File: src/rtl/alu_slice_pkg.sv
// alu_slice_pkg
// Shared types for the serial ALU slice sequencer.
//   op_e        : slice operation encoding carried on {sl_op1, sl_op0}
//   seq_state_e : sequencer FSM states
//   is_term()   : any terminal-state pulse from the slice
package alu_slice_pkg;

    typedef enum logic [1:0] {
        OP_AND = 2'b00,
        OP_OR  = 2'b01,
        OP_ADD = 2'b10,
        OP_ILL = 2'b11
    } op_e;

    typedef enum logic [1:0] {
        IDLE  = 2'b00,
        SYNC  = 2'b01,
        DRIVE = 2'b10,
        RESP  = 2'b11
    } seq_state_e;

    function automatic logic is_term(input logic error, input logic zero,
                                     input logic y0, input logic y1);
        return error | zero | y0 | y1;
    endfunction

endpackage

File: src/rtl/alu_slice_sequencer.sv
// alu_slice_sequencer
// Initiator for a shared 1-bit ALU slice FSM. Takes a WIDTH-bit request,
// walks it through the slice LSB first with carry chained bit to bit, and
// returns result/cout/error/timeout on a valid/ready response port.
//
// Ports
//   clk, reset                 clock; async active-high reset (also resets the slice)
//   req_valid/req_ready        request handshake (ready only in IDLE)
//   req_a, req_b [WIDTH]       operands
//   req_op [2]                 00 AND, 01 OR, 10 ADD, 11 illegal
//   req_binv, req_cin          invert b, carry into bit 0
//   rsp_valid/rsp_ready        response handshake, response held until accepted
//   rsp_result [WIDTH]         Y0 of each bit
//   rsp_cout                   Y1 of the last bit
//   rsp_error, rsp_timeout     slice error / no terminal pulse within TIMEOUT
//   sl_a..sl_cin               registered slice inputs
//   sl_error,sl_zero,sl_y0,sl_y1  slice terminal-state pulses
//   sl_clr                     one-cycle slice clear after a timeout
//
// state | meaning
// IDLE  | ready for a request, slice inputs parked at 0
// SYNC  | waiting for the free-running slice to finish its idle walk
// DRIVE | slice working on bit r_bit with inputs held stable
// RESP  | response presented until the host accepts it
import alu_slice_pkg::*;

module alu_slice_sequencer #(
    parameter int WIDTH   = 4,
    parameter int TIMEOUT = 16
) (
    input  logic             clk,
    input  logic             reset,
    input  logic             req_valid,
    output logic             req_ready,
    input  logic [WIDTH-1:0] req_a,
    input  logic [WIDTH-1:0] req_b,
    input  logic [1:0]       req_op,
    input  logic             req_binv,
    input  logic             req_cin,
    output logic             rsp_valid,
    input  logic             rsp_ready,
    output logic [WIDTH-1:0] rsp_result,
    output logic             rsp_cout,
    output logic             rsp_error,
    output logic             rsp_timeout,
    output logic             sl_a,
    output logic             sl_b,
    output logic             sl_op0,
    output logic             sl_op1,
    output logic             sl_binv,
    output logic             sl_cin,
    input  logic             sl_error,
    input  logic             sl_zero,
    input  logic             sl_y0,
    input  logic             sl_y1,
    output logic             sl_clr
);

    localparam int BIT_W  = (WIDTH > 1)   ? $clog2(WIDTH)   : 1;
    localparam int WCNT_W = (TIMEOUT > 1) ? $clog2(TIMEOUT) : 1;
    localparam logic [BIT_W-1:0]  LAST_BIT = BIT_W'(WIDTH - 1);
    localparam logic [WCNT_W-1:0] WCNT_MAX = WCNT_W'(TIMEOUT - 1);

    seq_state_e        r_state, w_state;
    logic [WIDTH-1:0]  r_a, w_a;
    logic [WIDTH-1:0]  r_b, w_b;
    op_e               r_op, w_op;
    logic              r_binv, w_binv;
    logic              r_carry, w_carry;
    logic [BIT_W-1:0]  r_bit, w_bit;
    logic [WCNT_W-1:0] r_wcnt, w_wcnt;
    logic [WIDTH-1:0]  r_result, w_result;
    logic              r_cout, w_cout;
    logic              r_error, w_error;
    logic              r_timeout, w_timeout;
    logic              r_sl_a, w_sl_a;
    logic              r_sl_b, w_sl_b;
    logic [1:0]        r_sl_op, w_sl_op;
    logic              r_sl_binv, w_sl_binv;
    logic              r_sl_cin, w_sl_cin;
    logic              r_sl_clr, w_sl_clr;

    logic              w_term;
    logic              w_expire;
    logic [BIT_W-1:0]  w_nbit;

    assign w_term   = is_term(sl_error, sl_zero, sl_y0, sl_y1);
    assign w_expire = (r_wcnt == WCNT_MAX);
    assign w_nbit   = r_bit + 1'b1;

    always_ff @(posedge clk or posedge reset) begin
        if (reset) begin
            r_state   <= IDLE;
            r_a       <= '0;
            r_b       <= '0;
            r_op      <= OP_AND;
            r_binv    <= 1'b0;
            r_carry   <= 1'b0;
            r_bit     <= '0;
            r_wcnt    <= '0;
            r_result  <= '0;
            r_cout    <= 1'b0;
            r_error   <= 1'b0;
            r_timeout <= 1'b0;
            r_sl_a    <= 1'b0;
            r_sl_b    <= 1'b0;
            r_sl_op   <= 2'b00;
            r_sl_binv <= 1'b0;
            r_sl_cin  <= 1'b0;
            r_sl_clr  <= 1'b0;
        end else begin
            r_state   <= w_state;
            r_a       <= w_a;
            r_b       <= w_b;
            r_op      <= w_op;
            r_binv    <= w_binv;
            r_carry   <= w_carry;
            r_bit     <= w_bit;
            r_wcnt    <= w_wcnt;
            r_result  <= w_result;
            r_cout    <= w_cout;
            r_error   <= w_error;
            r_timeout <= w_timeout;
            r_sl_a    <= w_sl_a;
            r_sl_b    <= w_sl_b;
            r_sl_op   <= w_sl_op;
            r_sl_binv <= w_sl_binv;
            r_sl_cin  <= w_sl_cin;
            r_sl_clr  <= w_sl_clr;
        end
    end

    always_comb begin
        w_state   = r_state;
        w_a       = r_a;
        w_b       = r_b;
        w_op      = r_op;
        w_binv    = r_binv;
        w_carry   = r_carry;
        w_bit     = r_bit;
        w_wcnt    = r_wcnt;
        w_result  = r_result;
        w_cout    = r_cout;
        w_error   = r_error;
        w_timeout = r_timeout;
        w_sl_a    = r_sl_a;
        w_sl_b    = r_sl_b;
        w_sl_op   = r_sl_op;
        w_sl_binv = r_sl_binv;
        w_sl_cin  = r_sl_cin;
        w_sl_clr  = 1'b0;

        case (r_state)
            IDLE: begin
                if (req_valid) begin
                    w_a       = req_a;
                    w_b       = req_b;
                    w_op      = op_e'(req_op);
                    w_binv    = req_binv;
                    w_carry   = req_cin;
                    w_bit     = '0;
                    w_wcnt    = '0;
                    // Clearing here means bits never reached read back as 0.
                    w_result  = '0;
                    w_cout    = 1'b0;
                    w_error   = 1'b0;
                    w_timeout = 1'b0;
                    w_state   = SYNC;
                end
            end

            SYNC: begin
                if (w_term) begin
                    // Load on the term edge so the slice samples bit 0 in its S0 cycle.
                    w_sl_a    = r_a[0];
                    w_sl_b    = r_b[0];
                    w_sl_op   = r_op;
                    w_sl_binv = r_binv;
                    w_sl_cin  = r_carry;
                    w_wcnt    = '0;
                    w_state   = DRIVE;
                end else if (w_expire) begin
                    w_timeout = 1'b1;
                    w_sl_clr  = 1'b1;
                    w_state   = RESP;
                end else begin
                    w_wcnt = r_wcnt + 1'b1;
                end
            end

            DRIVE: begin
                if (sl_error) begin
                    w_error   = 1'b1;
                    w_sl_a    = 1'b0;
                    w_sl_b    = 1'b0;
                    w_sl_op   = 2'b00;
                    w_sl_binv = 1'b0;
                    w_sl_cin  = 1'b0;
                    w_state   = RESP;
                end else if (w_term) begin
                    w_result[r_bit] = sl_y0;
                    w_carry         = sl_y1;
                    if (r_bit == LAST_BIT) begin
                        w_cout    = sl_y1;
                        w_sl_a    = 1'b0;
                        w_sl_b    = 1'b0;
                        w_sl_op   = 2'b00;
                        w_sl_binv = 1'b0;
                        w_sl_cin  = 1'b0;
                        w_state   = RESP;
                    end else begin
                        // Next bit goes out on the same edge; carry comes straight from Y1.
                        w_bit     = w_nbit;
                        w_sl_a    = r_a[w_nbit];
                        w_sl_b    = r_b[w_nbit];
                        w_sl_cin  = sl_y1;
                        w_wcnt    = '0;
                    end
                end else if (w_expire) begin
                    w_timeout = 1'b1;
                    w_sl_clr  = 1'b1;
                    w_sl_a    = 1'b0;
                    w_sl_b    = 1'b0;
                    w_sl_op   = 2'b00;
                    w_sl_binv = 1'b0;
                    w_sl_cin  = 1'b0;
                    w_state   = RESP;
                end else begin
                    w_wcnt = r_wcnt + 1'b1;
                end
            end

            RESP: begin
                if (rsp_ready) begin
                    w_result  = '0;
                    w_cout    = 1'b0;
                    w_error   = 1'b0;
                    w_timeout = 1'b0;
                    w_state   = IDLE;
                end
            end

            default: w_state = IDLE;
        endcase
    end

    assign req_ready   = (r_state == IDLE);
    assign rsp_valid   = (r_state == RESP);
    assign rsp_result  = r_result;
    assign rsp_cout    = r_cout;
    assign rsp_error   = r_error;
    assign rsp_timeout = r_timeout;
    assign sl_a        = r_sl_a;
    assign sl_b        = r_sl_b;
    assign sl_op0      = r_sl_op[0];
    assign sl_op1      = r_sl_op[1];
    assign sl_binv     = r_sl_binv;
    assign sl_cin      = r_sl_cin;
    assign sl_clr      = r_sl_clr;

endmodule

File: config.mk
export PLATFORM = ihp-sg13g2
export DESIGN_NAME = alu_slice_sequencer
export DESIGN_NICKNAME = d
export VERILOG_FILES = /design/src/rtl/alu_slice_pkg.sv /design/src/rtl/alu_slice_sequencer.sv
export SDC_FILE = /design/constraint.sdc
export NUM_CORES = 1
export LEC_CHECK = 0
export BUFFER_PORTS_ARGS = -buffer_cell sg13g2_buf_4
export CORE_MARGIN = 20
export CORE_UTILIZATION = 42
export CTS_CLUSTER_SIZE = 8
export DETAILED_ROUTE_END_ITERATION = 7
export PLACE_DENSITY = 0.67
export SLEW_MARGIN = 20
export SYNTH_ARGS = -nofsm -noshare
export SYNTH_HDL_FRONTEND = slang
export SYNTH_SLANG_ARGS = --single-unit
File: constraint.sdc
create_clock -name clk -period 0.94 [get_ports clk]
set_input_delay 0.047 -clock clk [delete_from_list [all_inputs] [get_ports clk]]
set_output_delay 0.047 -clock clk [all_outputs]
set_load 0.005 [all_outputs]
==> results of run 1 <==
[cells by family after synthesis]
family | share of synthesized area
flops | 0.523
buf+inv | 0.0507
compound gates | 0.166
simple gates | 0.151
mux | 0.109
[worst max-delay path, delay by kind of cell, from the launching register on]
kind            cells  cell delay [ns]
flops               1             0.19
compound gates      3             0.29
simple gates        1             0.12
buf+inv             2             0.23
[synthesized netlist by cell type (all sizes together)]
cell type | number | area share
a21o | 5 | 0.020
a21oi | 18 | 0.053
a221oi | 4 | 0.018
a22oi | 7 | 0.024
and2 | 3 | 0.0085
buf | 7 | 0.023
dfrbpq | 34 | 0.52
inv | 16 | 0.027
mux2 | 17 | 0.097
mux4 | 1 | 0.012
nand2 | 11 | 0.025
nand2b | 8 | 0.023
nand3 | 4 | 0.011
nand4 | 5 | 0.017
nor2 | 10 | 0.024
nor2b | 3 | 0.0085
nor3 | 5 | 0.014
nor4 | 1 | 0.0068
o21ai | 18 | 0.051
or2 | 1 | 0.0034
or3 | 1 | 0.0040
or4 | 1 | 0.0051
[layout by cell type (no fill, tap or decap)]
cell           count
nand2_1            9
nand3_1            4
inv_2              1
nand4_1            5
buf_4             48
a22oi_1            7
nand2_2            2
mux4_1             1
and2_1             3
nor2b_1            1
dfrbpq_2           4
buf_1             36
buf_2              9
a21o_1             5
a21oi_2            4
nor3_1             5
o21ai_1           18
nand2b_2           1
nor2_2             3
buf_8              4
nor4_2             1
nor2b_2            2
inv_1             21
nand2b_1           7
dfrbpq_1          30
mux2_1            17
or4_2              1
nor2_1             7
dlygate4sd3_1      4
or2_2              1
a221oi_1           4
a21oi_1           14
or3_1              1
[how the worst max path moves through the flow]
stage                     cells past startpoint                    from  slack (ns)                      to
after detailed placement                      5                   sl_y0       -0.08   r_wcnt[1]$_DFFE_PP0P_
after global routing                          6   r_wcnt[2]$_DFFE_PP0P_       -0.08   r_wcnt[0]$_DFFE_PP0P_
after CTS                                     4  r_state[0]$_DFFE_PP0P_      0.0005      r_a[3]$_DFFE_PP0P_
after global placement                        5                   sl_y0       -0.06   r_wcnt[1]$_DFFE_PP0P_
after floorplan                               4   r_wcnt[0]$_DFFE_PP0P_       0.001  r_sl_op[1]$_DFFE_PP0P_
final                                         6   r_wcnt[3]$_DFFE_PP0P_      -0.007   r_wcnt[2]$_DFFE_PP0P_
[power by group]
part | internal (W) | switching, W
combinational | 0.00123 | 0.000921
sequential | 0.00275 | 0.000245
clock | 0.000370 | 0.000360
total | 0.00435 | 0.00153
[through the flow]
step           hold WS, ns  cell area [um2]  setup TNS [ns]  power, W  instances
6_report            0.0166             4390         -0.0117   0.00588        280
3_3_place_gp         0.213             4020          -0.515   0.00495        251
5_1_grt            0.00516             4390          -0.492   0.00620        280
3_5_place_dp         0.215             4020          -0.564   0.00497        251
2_1_floorplan        0.143             3190               0   0.00413        180
4_1_cts            0.00255             4240               0   0.00579        270
[area by class of cell]
cell class | count | area [um2] | share of cell area
clock inverter | 6 | 32.7 | 0.00743
inverter | 16 | 88.9 | 0.0202
sequential | 34 | 1670 | 0.381
clock buffer | 9 | 131 | 0.0297
multi-input combinational | 123 | 1400 | 0.319
timing repair buffer | 92 | 1070 | 0.243
[metal layers]
metal | global-route usage | vias to the layer above
Metal1 | - | 866
Metal2 | 0.139 | 696
Metal3 | 0.0923 | 43
Metal4 | 0 | 0
Metal5 | 0 | -
[sequential cells by signal (all words and copies together), names as in the netlist]
name         cells
r_state          2
sl_cin           1
sl_binv          1
r_binv           1
sl_a             1
r_op             2
r_wcnt           4
r_a              4
rsp_result       4
r_sl_op          2
r_bit            2
rsp_cout         1
rsp_timeout      1
r_b              4
sl_b             1
sl_clr           1
rsp_error        1
r_carry          1
[timing repair]
item                                    CTS  global route
endpoints found under the setup margin   24            24
pin swaps                                 6            15
setup buffers                             4             8
hold endpoints to repair                  1             3
gates resized for setup                   7            14
hold buffers                              1             3
==> impl_metrics.env, run 1 <==
export IMPL_status="finished with violations"
export IMPL_failed_checks="setup timing"
export IMPL_post_route_util=0.608
export IMPL_area_growth_pct=38.0
export IMPL_insertion_delay_ns=0.22
export IMPL_io_pins=36
export IMPL_gp_congestion=0.515
export IMPL_pre_cts_ws_ns=-0.0756
export IMPL_vdd_ir_drop_max_mv=12.9
export IMPL_num_rows=22
export IMPL_clockRootBuffer="buf_4"
export IMPL_r2r_end="r_wcnt[2]$_DFFE_PP0P_"
export IMPL_cts_clk_slew_worst_paths_ns=0.04
export IMPL_drive_above_1_share=0.289
export IMPL_endpoint_kind="flop"
export IMPL_wl_metal2_mm=3.34
export IMPL_top_layer="Metal4"
export IMPL_cts_buffer_depth=2
export IMPL_overflow=0
export IMPL_r2r_setup_slack_ns=-0.007
export IMPL_setup_viol=3
export IMPL_grt_pass1_vias=1612
export IMPL_worst_r2r_cell_count=6
export IMPL_drv_fanout=0
export IMPL_rsz0062_at_grt="true"
export IMPL_startpoint_type="flop"
export IMPL_synth_area_um2=3180
export IMPL_worstMarginPinSlew_ns=0.224
export IMPL_first_pass_iters=4
export IMPL_hpwl_mm=4.99
export IMPL_cp_required_ns=1.03
export IMPL_path_class="reg2reg"
export IMPL_power_leakage_nw=205
export IMPL_cts_sinks=34
export IMPL_relSlewSlack=0.911
export IMPL_worst_slack_ns=-0.00701
export IMPL_antenna_found_initial=0
export IMPL_start_util=0.441
export IMPL_synth_cell_types=26
export IMPL_power_density_nw_per_um2=1340
export IMPL_whs_path_depth=2
export IMPL_synthCells=180
export IMPL_die_area_um2=16100
export IMPL_slowest_delay_ns=0.19
export IMPL_max_freq_mhz=1060
export IMPL_drt_iter0_markers=80
export IMPL_synth_seq_area_share=0.523
export IMPL_worstPathArrival_ns=1.04
export IMPL_nWellTaps=0
export IMPL_timing_rr_start="r_wcnt[3]$_DFFE_PP0P_"
export IMPL_wl_metal3_mm=2.86
export IMPL_grt_pass1_wl_mm=9.96
export IMPL_nNetsFinal=296
export IMPL_min_period_ns=0.947
export IMPL_min_delay_start="req_a[1]"
export IMPL_drv_slew=0
export IMPL_fp_dieW_um=127
export IMPL_tritoncts="built"
export IMPL_core_region_area_um2=7220
export IMPL_holdPathEnd="r_a[1]$_DFFE_PP0P_"
export IMPL_io_buffers=35
export IMPL_hold_violations=0
export IMPL_grt_max_degree=9
export IMPL_cpMaxStageDelayCell="dfrbpq_1"
export IMPL_skew_ns=0.00669
export IMPL_drc=0
export IMPL_wl_mm=6.43
export IMPL_n_fill_cell=391
export IMPL_ant_nets=0
export IMPL_die_y_um=127
export IMPL_wl_metal4_um=228
export IMPL_cts_buffers=9
export IMPL_synth_nets=200
export IMPL_synth_warnings=1
export IMPL_avgSynthCellArea_um2=17.7
export IMPL_antenna_cells=0
export IMPL_drv_cap=0
export IMPL_hp_class="in2reg"
export IMPL_crit_path_max_fanout=5
export IMPL_vias=1605
export IMPL_finalCritPeriodShare=1.01
export IMPL_htreeDepth=3
export IMPL_ys_seq_elements=34
export IMPL_cp_cell_sequence="nand4_1, buf_4, a22oi_1, a221oi_1, buf_2, o21ai_1"
export IMPL_via_per_inst=5.73
export IMPL_track_usage=0.0564
export IMPL_post_drt_wl_per_cell_um=23.0
No activity file was read; power rests on OpenSTA's default activity.
==> run 2, diff against run 1 <==
Settings changed: CTS_CLUSTER_DIAMETER set to 120, SKIP_LAST_GASP set to 1.
==> impl_metrics.env, run 2 (same netlist as run 1, synthesis figures left out) <==
export IMPL_power_density_nw_per_um2=1340
export IMPL_overflow=0
export IMPL_crit_path_max_fanout=5
export IMPL_startpoint="r_wcnt[3]$_DFFE_PP0P_"
export IMPL_worst_path_stages=5
export IMPL_core_region_area_um2=7220
export IMPL_place_area_um2=4020
export IMPL_drv_slew=0
export IMPL_r2r_setup_slack_ns=-0.008
export IMPL_cts_buffer_depth=2
export IMPL_nNetsFinal=296
export IMPL_max_freq_mhz=1050
export IMPL_rsz0062_at_grt="true"
export IMPL_worstPathArrival_ns=1.05
export IMPL_path_class="reg2reg"
export IMPL_tritoncts="built"
export IMPL_htreeDepth=3
export IMPL_area_growth_pct=37.9
export IMPL_relSlewSlack=0.911
export IMPL_insertion_delay_ns=0.22
export IMPL_whs_path_depth=2
export IMPL_antenna_found_initial=0
export IMPL_nWellTaps=0
export IMPL_power_w=0.00587
export IMPL_slowest_delay_ns=0.21
export IMPL_hp_class="in2reg"
export IMPL_fp_dieW_um=127
export IMPL_failed_checks="setup timing"
export IMPL_drt_iter0_markers=70
export IMPL_grt_pass1_vias=1612
export IMPL_multiInputGateArea_um2=1400
export IMPL_io_pins=36
export IMPL_startpoint_type="flop"
export IMPL_vdd_ir_drop_max_mv=13.0
export IMPL_grt_pass1_wl_mm=9.96
export IMPL_via_per_inst=5.73
export IMPL_gp_congestion=0.515
export IMPL_path_buf_inv=1
export IMPL_timing_rr_start="r_wcnt[3]$_DFFE_PP0P_"
export IMPL_drv_cap=0
export IMPL_setup_viol=3
export IMPL_endpoint_kind="flop"
export IMPL_first_pass_iters=4
export IMPL_n_fill_cell=391
export IMPL_num_rows=22
export IMPL_cp_cell_sequence="nand4_1, buf_4, a221oi_1, and2_1, o21ai_1"
export IMPL_min_period_ns=0.948
export IMPL_clockRootBuffer="buf_4"
export IMPL_finalCritPeriodShare=1.01
export IMPL_start_util=0.441
export IMPL_post_drt_wl_per_cell_um=23.0
export IMPL_drive_above_1_share=0.286
export IMPL_final_common_cell="buf_4"
export IMPL_power_leakage_nw=205
export IMPL_cts_sinks=34
export IMPL_worst_r2r_cell_count=5
export IMPL_r2r_end="r_sl_op[1]$_DFFE_PP0P_"
export IMPL_hpwl_mm=4.99
export IMPL_wl_mm=6.44
export IMPL_grt_max_degree=9
export IMPL_cp_required_ns=1.04
export IMPL_cts_buffers=9
export IMPL_layout_common_cells="buf_4 (48), buf_1 (37), dfrbpq_1 (30)"
export IMPL_skew_ns=0.00703
export IMPL_endpoint="r_sl_op[1]$_DFFE_PP0P_"
export IMPL_hold_violations=0
export IMPL_drc=0
export IMPL_antenna_cells=0
export IMPL_min_delay_start="req_a[1]"
export IMPL_cts_clk_slew_worst_paths_ns=0.04
export IMPL_vias=1603
export IMPL_worstMarginPinSlew_ns=0.224
export IMPL_worst_slack_ns=-0.00823
export IMPL_path_delay_family="simple AND/OR/NAND/NOR gates"
export IMPL_cpMaxStageDelayCell="a221oi_1"
export IMPL_track_usage=0.0564
export IMPL_post_route_util=0.608
export IMPL_status="finished with violations"
export IMPL_io_buffers=35
export IMPL_postLayoutCellArea_um2=4390
export IMPL_ant_nets=0
export IMPL_layout_area_seq_um2=1670
export IMPL_drv_fanout=0
export IMPL_die_y_um=127
export IMPL_holdWs_ns=0.0167
export IMPL_die_area_um2=16100
## run 2: cell count changes in the layout (fill, tap and decap cells not counted)
cell	previous run	this run
buf_2	9	8
buf_1	36	37
## run 2: layout make-up
class / count / area share
Clock buffer: 9 / 0.0297
Multi-Input combinational cell: 123 / 0.319
Clock inverter: 6 / 0.00743
Timing Repair Buffer: 92 / 0.243
Sequential cell: 34 / 0.381
Inverter: 16 / 0.0202
## run 2: metrics by stage
| stage | setup slack (ns) | cells | TNS [ns] |
|---|---|---|---|
| 6_report | -0.00823 | 280 | -0.0189 |
| 3_3_place_gp | -0.0599 | 251 | -0.515 |
| 4_1_cts | 0.000455 | 270 | 0 |
| 5_1_grt | -0.0765 | 280 | -0.494 |
| 2_1_floorplan | 0.00101 | 180 | 0 |
| 3_5_place_dp | -0.0756 | 251 | -0.564 |
## run 2: worst min path at each step
stage | endpoint | slack [ns]
6_report | r_a[1]$_DFFE_PP0P_ | 0.02
3_3_place_gp | r_op[0]$_DFFE_PP0P_ | 0.21
3_5_place_dp | r_op[0]$_DFFE_PP0P_ | 0.21
2_1_floorplan | r_op[0]$_DFFE_PP0P_ | 0.14
4_1_cts | r_a[1]$_DFFE_PP0P_ | 0.003
5_1_grt | r_binv$_DFFE_PP0P_ | 0.005
## run 2: metal layers
| metal | share of wire | GRT usage | vias up | wire, um |
|---|---|---|---|---|
| Metal2 | 0.52 | 0.139 | 695 | 3370 |
| Metal4 | 0.034 | 0 | 0 | 217 |
| Metal1 | - | - | 866 | - |
| Metal3 | 0.44 | 0.0923 | 42 | 2860 |
| Metal5 | 0 | 0 | - | 0 |
## run 2: where the power goes
part | total [W] | internal (W) | switching (W)
registers | 0.00299 | 0.00275 | 0.000244
logic | 0.00215 | 0.00123 | 0.000918
clock network | 0.000731 | 0.000370 | 0.000361
total | 0.00587 | 0.00435 | 0.00152
## run 2: worst reg2reg max path, stage by stage, from the launching register on
cell and delay, ns:
dfrbpq_1 0.19, nand4_1 0.12, buf_4 0.11, a221oi_1 0.21, and2_1 0.15, o21ai_1 0.06
## run 2: timing repair
action / 4_1_cts / 5_1_grt
hold endpoints to repair: 1 / 3
setup buffers: 4 / 8
gates resized for setup: 7 / 13
hold buffers: 1 / 3
pin swaps: 6 / 14
endpoints found under the setup margin: 24 / 24
==> run 3, diff against run 2 <==
Settings changed: ABC_AREA set to 1.
Clock period 0.94 ns to 0.8 ns, I/O delays scaled along.
==> impl_metrics.env, run 3 <==
export IMPL_worst_r2r_cell_count=7
export IMPL_post_drt_wl_per_cell_um=18.3
export IMPL_power_leakage_nw=193
export IMPL_drv_cap=0
export IMPL_synth_largest_area_cell="dfrbpq_1"
export IMPL_whs_path_depth=3
export IMPL_failed_checks="setup timing"
export IMPL_track_usage=0.0528
export IMPL_io_buffers=35
export IMPL_status="finished with violations"
export IMPL_worstMarginPinSlew_ns=0.195
export IMPL_tritoncts="built"
export IMPL_cts_buffer_depth=2
export IMPL_grt_pass1_wl_mm=9.20
export IMPL_synth_top_area_share=0.536
export IMPL_place_area_um2=4010
export IMPL_yosys_top_cells_area="dfrbpq_1 (54%), nand2_1 (10%), nand3_1 (4.4%), nand2_2 (4.2%), mux2_1 (4.1%)"
export IMPL_fp_dieW_um=126
export IMPL_startpoint_type="flop"
export IMPL_r2r_setup_slack_ns=-0.14
export IMPL_cts_buffers=9
export IMPL_drive_above_1_share=0.343
export IMPL_power_density_nw_per_um2=1550
export IMPL_min_period_ns=0.941
export IMPL_cts_sinks=34
export IMPL_cts_clk_slew_worst_paths_ns=0.04
export IMPL_nNetsFinal=328
export IMPL_synth_cell_types=20
export IMPL_vdd_ir_drop_max_mv=12.0
export IMPL_path_class="reg2reg"
export IMPL_drv_fanout=0
export IMPL_cp_required_ns=0.90
export IMPL_drc=0
export IMPL_layout_common_cells="buf_4 (46), buf_1 (44), nand2_1 (36)"
export IMPL_grt_pass1_vias=1662
export IMPL_via_per_inst=4.92
export IMPL_area_growth_pct=45.2
export IMPL_worstPathArrival_ns=1.04
export IMPL_synthCells=197
export IMPL_postLayoutCellArea_um2=4510
export IMPL_ys_seq_elements=34
export IMPL_ys_flop_type="dfrbpq_1"
export IMPL_insertion_delay_ns=0.23
export IMPL_synth_nets=217
export IMPL_finalCritPeriodShare=1.18
export IMPL_multiInputGateArea_um2=1340
export IMPL_antenna_cells=0
export IMPL_num_rows=22
export IMPL_synth_warnings=1
export IMPL_htreeDepth=3
export IMPL_synth_seq_area_share=0.536
export IMPL_wl_mm=5.71
export IMPL_avgSynthCellArea_um2=15.8
export IMPL_min_delay_start="req_cin"
export IMPL_drv_slew=0
export IMPL_crit_path_max_fanout=6
export IMPL_synth_area_um2=3110
export IMPL_final_common_cell="buf_4"
export IMPL_clockRootBuffer="buf_4"
export IMPL_skew_ns=0.00405
export IMPL_max_freq_mhz=1060
export IMPL_first_pass_iters=4
export IMPL_worst_slack_ns=-0.141
export IMPL_layout_area_seq_um2=1670
export IMPL_nWellTaps=0
export IMPL_r2r_end="r_state[0]$_DFFE_PP0P_"
export IMPL_hpwl_mm=4.47
export IMPL_n_fill_cell=376
export IMPL_synth_commonest_cells="nand2_1 (44), dfrbpq_1 (34), inv_1 (20)"
export IMPL_drt_iter0_markers=46
export IMPL_synth_most_common_cell="nand2_1"
export IMPL_rsz0062_at_grt="true"
export IMPL_ant_nets=0
export IMPL_holdPathEnd="r_carry$_DFFE_PP0P_"
export IMPL_vias=1535
export IMPL_hp_class="in2reg"
export IMPL_die_area_um2=15900
export IMPL_timing_rr_start="r_state[1]$_DFFE_PP0P_"
export IMPL_holdWs_ns=0.0187
export IMPL_gp_congestion=0.486
export IMPL_endpoint_kind="flop"
export IMPL_core_region_area_um2=7110
export IMPL_die_y_um=126
export IMPL_overflow=0
export IMPL_setup_viol=34
export IMPL_hold_violations=0
export IMPL_relSlewSlack=0.922
export IMPL_antenna_found_initial=0
export IMPL_start_util=0.438
export IMPL_grt_max_degree=9
export IMPL_io_pins=36
export IMPL_pre_cts_ws_ns=-0.123
[run 3: cell types whose count changed after synthesis, sizes merged, moves of 4 or more]
cell and delta:
a21o -5, a21oi -7, a221oi -4, a22oi -6, buf -5, inv +8, mux2 -10, nand2 +45
nand2b -8, nand3 +11, nor2 +10, nor3 -5, o21ai -4
[run 3: per-layer routing]
layer | vias to the layer above | part of all wire | wire (um) | GRT usage
Metal1 | 887 | - | - | -
Metal2 | 640 | 0.56 | 3190 | 0.133
Metal3 | 8 | 0.43 | 2480 | 0.0840
Metal4 | 0 | 0.0065 | 37 | 0
Metal5 | - | 0 | 0 | 0
[run 3: worst max path at each step]
stage	from	to	slack, ns	cells past startpoint
2_1_floorplan	r_state[0]$_DFFE_PP0P_	rsp_result[3]$_DFFE_PP0P_	-0.03	7
3_3_place_gp	r_state[1]$_DFFE_PP0P_	rsp_result[1]$_DFFE_PP0P_	-0.09	7
3_5_place_dp	r_state[1]$_DFFE_PP0P_	rsp_result[1]$_DFFE_PP0P_	-0.12	7
4_1_cts	r_state[1]$_DFFE_PP0P_	rsp_result[2]$_DFFE_PP0P_	-0.10	7
5_1_grt	r_state[1]$_DFFE_PP0P_	r_state[0]$_DFFE_PP0P_	-0.21	7
6_report	r_state[1]$_DFFE_PP0P_	r_state[0]$_DFFE_PP0P_	-0.14	7
[run 3: where the power goes]
group	internal (W)	total (W)	switching [W]
registers	0.00321	0.00345	0.000233
logic	0.00137	0.00271	0.00134
clock network	0.000434	0.000854	0.000420
[run 3: cells by family after synthesis]
kind of cell	count (synthesis)	share of synthesized area
buf+inv	26	0.0578
compound gates	26	0.0764
mux	7	0.0408
xor+xnor	3	0.0140
simple gates	101	0.275
flops	34	0.536
[run 3: worst max-delay path, stage by stage (launching register included)]
cell and delay (ns):
dfrbpq_2 0.21, inv_2 0.04, nor2_2 0.13, nand2_2 0.09, nor2_2 0.11, buf_1 0.11, nor2_2 0.05, o21ai_1 0.09
[run 3: what timing repair did]
action                                  CTS  global route
endpoints found under the setup margin   33            36
setup buffers                             3             3
resized for setup                        16            12
endpoints found under the hold margin     8             3
pin swaps                                 6             6
hold buffers                              8             3
[run 3: area by class of cell]
class                           instances  share of cell area
Clock buffer                            9              0.0289
Clock inverter                          6             0.00723
Inverter                               24              0.0330
Multi-Input combinational cell        137               0.298
Sequential cell                        34               0.371
Timing Repair Buffer                  102               0.262
[run 3: per-stage QoR]
stage	std cells	setup TNS, ns	utilization	total power, W
after global routing	312	-4.78	0.635	0.00745
after global placement	280	-1.74	0.565	0.00589
final	312	-2.86	0.635	0.00701
after detailed placement	280	-2.08	0.565	0.00592
after CTS	306	-2.37	0.620	0.00695
after floorplan	197	-0.268	-	0.00484
